===== config.mk =====
export PLATFORM = ihp-sg13g2
export DESIGN_NAME = module_pc_sequencer
export DESIGN_NICKNAME = d
export VERILOG_FILES = /design/src/rtl/module_pc_sequencer.sv
export SDC_FILE = /design/constraint.sdc
export NUM_CORES = 1
export LEC_CHECK = 0
export BUFFER_PORTS_ARGS = -buffer_cell sg13g2_buf_4
export CORE_MARGIN = 22
export CORE_UTILIZATION = 50
export DETAILED_ROUTE_END_ITERATION = 16
export HOLD_SLACK_MARGIN = 0.12
export PLACE_DENSITY = 0.72
export SLEW_MARGIN = 30
export SYNTH_ARGS = -nofsm -noshare
export SYNTH_HDL_FRONTEND = slang
export SYNTH_SLANG_ARGS = --single-unit

===== constraint.sdc =====
create_clock -name clk -period 1.3 [get_ports clk]
set_input_delay 0.26 -clock clk [delete_from_list [all_inputs] [get_ports clk]]
set_output_delay 0.26 -clock clk [all_outputs]
set_load 0.03 [all_outputs]

===== src/rtl/module_pc_sequencer.sv =====
// Fetch/branch sequencer for module_PC. It holds the PC cleared through a
// power-up interval, then runs a two-cycle FETCH/EXEC loop. Each instruction
// is decoded into a registered pc_op/pc_o command, and the block keeps a
// small return-address stack for CALL/RET.
`timescale 1ns/1ps
module module_pc_sequencer #(
    parameter int ANCHO    = 4,
    parameter int PROF     = 4,
    parameter int ARRANQUE = 645
) (
    input  logic                 clk,
    input  logic                 rst_n,
    input  logic                 run_i,
    input  logic [3+ANCHO-1:0]   instr_i,
    input  logic                 cond_i,
    input  logic [ANCHO-1:0]     pc_i,
    input  logic [ANCHO-1:0]     pcinc_i,
    output logic [1:0]           pc_op_o,
    output logic [ANCHO-1:0]     pc_o,
    output logic                 halt_o,
    output logic                 err_o
);

    localparam int INSTR_W = 3 + ANCHO;
    localparam int CW      = $clog2(ARRANQUE + 1);
    localparam int SPW     = $clog2(PROF + 1);
    localparam int IW      = (PROF > 1) ? $clog2(PROF) : 1;

    localparam logic [CW-1:0]  CNT_LAST = CW'(ARRANQUE - 1);
    localparam logic [SPW-1:0] SP_FULL  = SPW'(PROF);
    localparam logic [SPW-1:0] SP_ONE   = SPW'(1);

    localparam logic [2:0] S_ARRANQUE = 3'd0;
    localparam logic [2:0] S_IDLE     = 3'd1;
    localparam logic [2:0] S_FETCH    = 3'd2;
    localparam logic [2:0] S_EXEC     = 3'd3;
    localparam logic [2:0] S_HALT     = 3'd4;

    localparam logic [2:0] OP_NOP  = 3'b000;
    localparam logic [2:0] OP_JMP  = 3'b001;
    localparam logic [2:0] OP_JZ   = 3'b010;
    localparam logic [2:0] OP_CALL = 3'b011;
    localparam logic [2:0] OP_RET  = 3'b100;
    localparam logic [2:0] OP_HALT = 3'b101;

    localparam logic [1:0] PC_CLR  = 2'b00;
    localparam logic [1:0] PC_HOLD = 2'b01;
    localparam logic [1:0] PC_INC  = 2'b10;
    localparam logic [1:0] PC_LOAD = 2'b11;

    logic [2:0]       state_q, state_d;
    logic [CW-1:0]    cnt_q, cnt_d;
    logic [SPW-1:0]   sp_q, sp_d;
    logic [1:0]       pc_op_q, pc_op_d;
    logic [ANCHO-1:0] pc_o_q, pc_o_d;
    logic             halt_q, halt_d;
    logic             err_q, err_d;
    logic             push;

    // Stack storage is rounded up to a power of two so indices never run out of range.
    logic [ANCHO-1:0] stk_q [2**IW];

    logic [2:0]       opcode;
    logic [ANCHO-1:0] target;
    logic [IW-1:0]    wr_idx, rd_idx;

    assign opcode = instr_i[INSTR_W-1:ANCHO];
    assign target = instr_i[ANCHO-1:0];
    assign wr_idx = IW'(sp_q);
    assign rd_idx = IW'(sp_q - SP_ONE);

    // Next-state, command decode and stack-pointer update.
    always_comb begin
        state_d = state_q;
        cnt_d   = cnt_q;
        sp_d    = sp_q;
        pc_op_d = pc_op_q;
        pc_o_d  = pc_o_q;
        halt_d  = halt_q;
        err_d   = err_q;
        push    = 1'b0;
        case (state_q)
            S_ARRANQUE: begin
                pc_op_d = PC_CLR;
                if (cnt_q == CNT_LAST) begin
                    state_d = S_IDLE;
                    pc_op_d = PC_HOLD;
                end else begin
                    cnt_d = cnt_q + 1'b1;
                end
            end
            S_IDLE: begin
                pc_op_d = PC_HOLD;
                if (run_i) state_d = S_FETCH;
            end
            S_FETCH: begin
                pc_op_d = PC_HOLD;
                if (!run_i) begin
                    state_d = S_IDLE;
                end else begin
                    state_d = S_EXEC;
                    // Non-load commands leave pc_o pointing at the instruction just decoded.
                    pc_o_d  = pc_i;
                    pc_op_d = PC_INC;
                    case (opcode)
                        OP_JMP: begin
                            pc_op_d = PC_LOAD;
                            pc_o_d  = target;
                        end
                        OP_JZ: begin
                            if (!cond_i) begin
                                pc_op_d = PC_LOAD;
                                pc_o_d  = target;
                            end
                        end
                        OP_CALL: begin
                            if (sp_q == SP_FULL) begin
                                pc_op_d = PC_HOLD;
                                err_d   = 1'b1;
                                halt_d  = 1'b1;
                                state_d = S_HALT;
                            end else begin
                                push    = 1'b1;
                                sp_d    = sp_q + SP_ONE;
                                pc_op_d = PC_LOAD;
                                pc_o_d  = target;
                            end
                        end
                        OP_RET: begin
                            if (sp_q == '0) begin
                                pc_op_d = PC_HOLD;
                                err_d   = 1'b1;
                                halt_d  = 1'b1;
                                state_d = S_HALT;
                            end else begin
                                sp_d    = sp_q - SP_ONE;
                                pc_op_d = PC_LOAD;
                                pc_o_d  = stk_q[rd_idx];
                            end
                        end
                        OP_HALT: begin
                            pc_op_d = PC_HOLD;
                            halt_d  = 1'b1;
                            state_d = S_HALT;
                        end
                        default: pc_op_d = PC_INC;
                    endcase
                end
            end
            S_EXEC: begin
                pc_op_d = PC_HOLD;
                state_d = S_FETCH;
            end
            S_HALT: begin
                pc_op_d = PC_HOLD;
                halt_d  = 1'b1;
            end
            default: begin
                state_d = S_ARRANQUE;
                cnt_d   = '0;
                pc_op_d = PC_CLR;
            end
        endcase
    end

    // Control and output registers; reset restarts the power-up interval and empties the stack.
    always_ff @(posedge clk or negedge rst_n) begin
        if (!rst_n) begin
            state_q <= S_ARRANQUE;
            cnt_q   <= '0;
            sp_q    <= '0;
            pc_op_q <= PC_CLR;
            pc_o_q  <= '0;
            halt_q  <= 1'b0;
            err_q   <= 1'b0;
        end else begin
            state_q <= state_d;
            cnt_q   <= cnt_d;
            sp_q    <= sp_d;
            pc_op_q <= pc_op_d;
            pc_o_q  <= pc_o_d;
            halt_q  <= halt_d;
            err_q   <= err_d;
        end
    end

    // Return-address storage; contents are meaningless above sp so no reset is needed.
    always_ff @(posedge clk) begin
        if (push) stk_q[wr_idx] <= pcinc_i;
    end

    assign pc_op_o = pc_op_q;
    assign pc_o    = pc_o_q;
    assign halt_o  = halt_q;
    assign err_o   = err_q;

endmodule


==> results.ini <==
[grt]
grt_max_degree = 9
grt_pass1_wl_um = 10800
antenna_found_initial = 0
grt_overflow = 0
grt_use_total_pct = 5.55
grt_use_metal2_pct = 14.1
grt_pass1_vias = 1771
grt_util_metal4_pct = 0
grtUsagemetal3_pct = 8.71
grt_busiest_layer = Metal2

[timing]
setup_slack_ns = 0.145
slew_violations = 0
drv_fanout = 0
relSlewSlack_pct = 89.3
finalSetupTns_ns = 0
hold_viol = 0
fin_skew_ns = 0.00401
tightest_slew_ns = 0.269
max_freq_mhz = 866
finalSetupViolCount = 0
rsz0062_at_grt = false
timing.final.crit_share_pct = 88.9
layout_min_cycle_time_ns = 1.16

[min_path]
whs_path_depth = 3
worstHoldStart = pc_i[2]
hp-class = primary input to flop
whs_endpoint = pc_o[2]$_DFFE_PN0P_

[worst_setup_path]
start_kind = flop
reg2reg_slack_ns = 0.14
r2r_cells = 6
end_kind = flop
r2r_start = sp_q[0]$_DFFE_PN0P_
arrival_ns = 1.25
worstReg2RegEnd = pc_o[3]$_DFFE_PN0P_
crit_type = flop to flop
required_ns = 1.40
critPathMaxFanout = 8

[detailed_routing]
dr.pass1.iters = 4
postRouteAntennaNets = 0
routed_wl_um = 6540
wl_per_cell_um = 23.9
num_vias = 1681
viasPerCell = 6.14
drc = 0
drt-initial-drc-count = 113

[clock_tree]
cts_setup_buffers = 0
cts-root-buf = buf_4
cts_buffers = 9
clk_transition_reported_paths_ns = 0.04
htreeDepth = 3
cts_tree = done
clock_path_buffers = 2
cts.sinks = 40
worstSkewPairLatency_ns = 0.22
ctsHoldBuffers = 0
ctsResizeCount = 0

[finish]
layout-drive-gt1-share_pct = 15.0
layout_common_cells = dfrbpq_1 (40), buf_4 (35), o21ai_1 (22), buf_1 (18)
finalNetCount = 295
area_delta_synth_final_pct = 15.3
fin_area_mm2 = 0.00452
fin_util_pct = 58.9
final_common_cell = dfrbpq_1
diodes = 0
nFillCells = 419

[power_and_ir_drop]
p_per_area_mw_per_mm2 = 493
p_leak_nw = 218
max-vdd-ir-drop_uv = 3420
p_total_mw = 2.23

[outcome]
outcome = completed

[die]
core_area_mm2 = 0.00768
start_util_pct = 51.1
die_x_um = 133
tap_cells = 0
die_h_um = 133
die-area_mm2 = 0.0176
io_pins = 27
num_rows = 23

[place]
port_buffers = 26
hpwlAfterDp_um = 5080
gp_congestion = 0.514
place_ws_ns = 0.0171
place_area_mm2 = 0.00439

[yosys]
ys_types = 32
ys_ff_latch = 40
synth.avg_cell_area_um2 = 17.8
synth-seq-area-share_pct = 50.0
syn_inst = 220
syn_area_mm2 = 0.00392
synth_warnings = 1

[flow_run]
maxCapViolations = 0

[layout make-up]
type                    count  area (um2)  area share (%)
clock buffers               9         131            2.89
inverters                  10        54.4            1.20
multi-input cells         153        1730            38.3
flip-flops and latches     40        1960            43.4
tie cells                  16         116            2.57
repair buffers             46         526            11.6
[flip-flops by register name, summed over array words and instances, names as in the netlist]
name / flops
pc_o: 4
halt_o: 1
pc_op_o: 2
cnt_q: 10
err_o: 1
state_q: 3
stk_q: 16
sp_q: 3
[logic make-up after synthesis]
logic type	synth area share, %
compound gates	13.0
buf+inv	5.65
flops	50.0
mux	11.3
other cells	0.185
simple gates	19.9
[power breakdown]
group	internal (mW)	total [mW]	switching [mW]
registers	1.63	1.63	0
logic	0.0354	0.0754	0.0400
clock network	0.254	0.521	0.267
[cell usage after synthesis]
library cell  count  area share, %
dfrbpq_1         40             50
o21ai_1          22            5.1
mux2_1           16            7.4
a21oi_1          13            3.0
nand2_1          12            2.2
nor3_1           11            2.5
inv_1            10            1.4
nand2b_1         10            2.3
nor2_1            9            1.7
and2_1            8            1.9
buf_1             8            1.5
a221oi_1          7            2.6
a22oi_1           6            1.7
nor4_1            6            1.7
nor2b_1           5            1.2
or2_1             5            1.2
buf_4             4            1.5
mux4_1            4            3.9
nand4_1           4            1.1
buf_2             3           0.69
nand3_1           3           0.69
a21o_1            2           0.65
and3_1            2           0.65
or3_1             2           0.65
and4_1            1           0.37
buf_8             1           0.60
nand2_2           1           0.28
nand3b_1          1           0.32
nor2_2            1           0.28
nor3_2            1           0.42
nor4_2            1           0.56
tiehi             1           0.19
[layer usage]
metal / vias up / wire, um
Metal5: - / 0
Metal4: 0 / 123
Metal3: 17 / 2920
Metal2: 749 / 3500
Metal1: 915 / -
[critical path: stages, from the launching register on]
cell and delay (ns):
dfrbpq_1 0.28, nor3_1 0.28, nor3_2 0.08, a221oi_1 0.10
buf_1 0.15, nand2_1 0.08, a22oi_1 0.07
[stage by stage]
| step | hold slack [ns] | instances |
|---|---|---|
| 6_report | 0.201 | 274 |
| 3_3_place_gp | 0.290 | 265 |
| 3_5_place_dp | 0.291 | 265 |
| 5_1_grt | 0.182 | 274 |
| 2_1_floorplan | 0.299 | 235 |
| 4_1_cts | 0.190 | 274 |
[worst max path at each step]
| stage | from | end | slack [ns] | cells past startpoint |
|---|---|---|---|---|
| 6_report | sp_q[0]$_DFFE_PN0P_ | pc_o[3]$_DFFE_PN0P_ | 0.14 | 6 |
| 5_1_grt | sp_q[0]$_DFFE_PN0P_ | pc_o[3]$_DFFE_PN0P_ | 0.008 | 6 |
| 4_1_cts | sp_q[0]$_DFFE_PN0P_ | pc_o[3]$_DFFE_PN0P_ | 0.14 | 6 |
| 3_5_place_dp | instr_i[5] | stk_q[3][1]$_DFFE_PP_ | 0.02 | 6 |
| 3_3_place_gp | instr_i[5] | stk_q[3][2]$_DFFE_PP_ | 0.06 | 6 |
| 2_1_floorplan | run_i | stk_q[3][0]$_DFFE_PP_ | 0.19 | 7 |
Note: power is estimated with default switching activity, not from simulation.
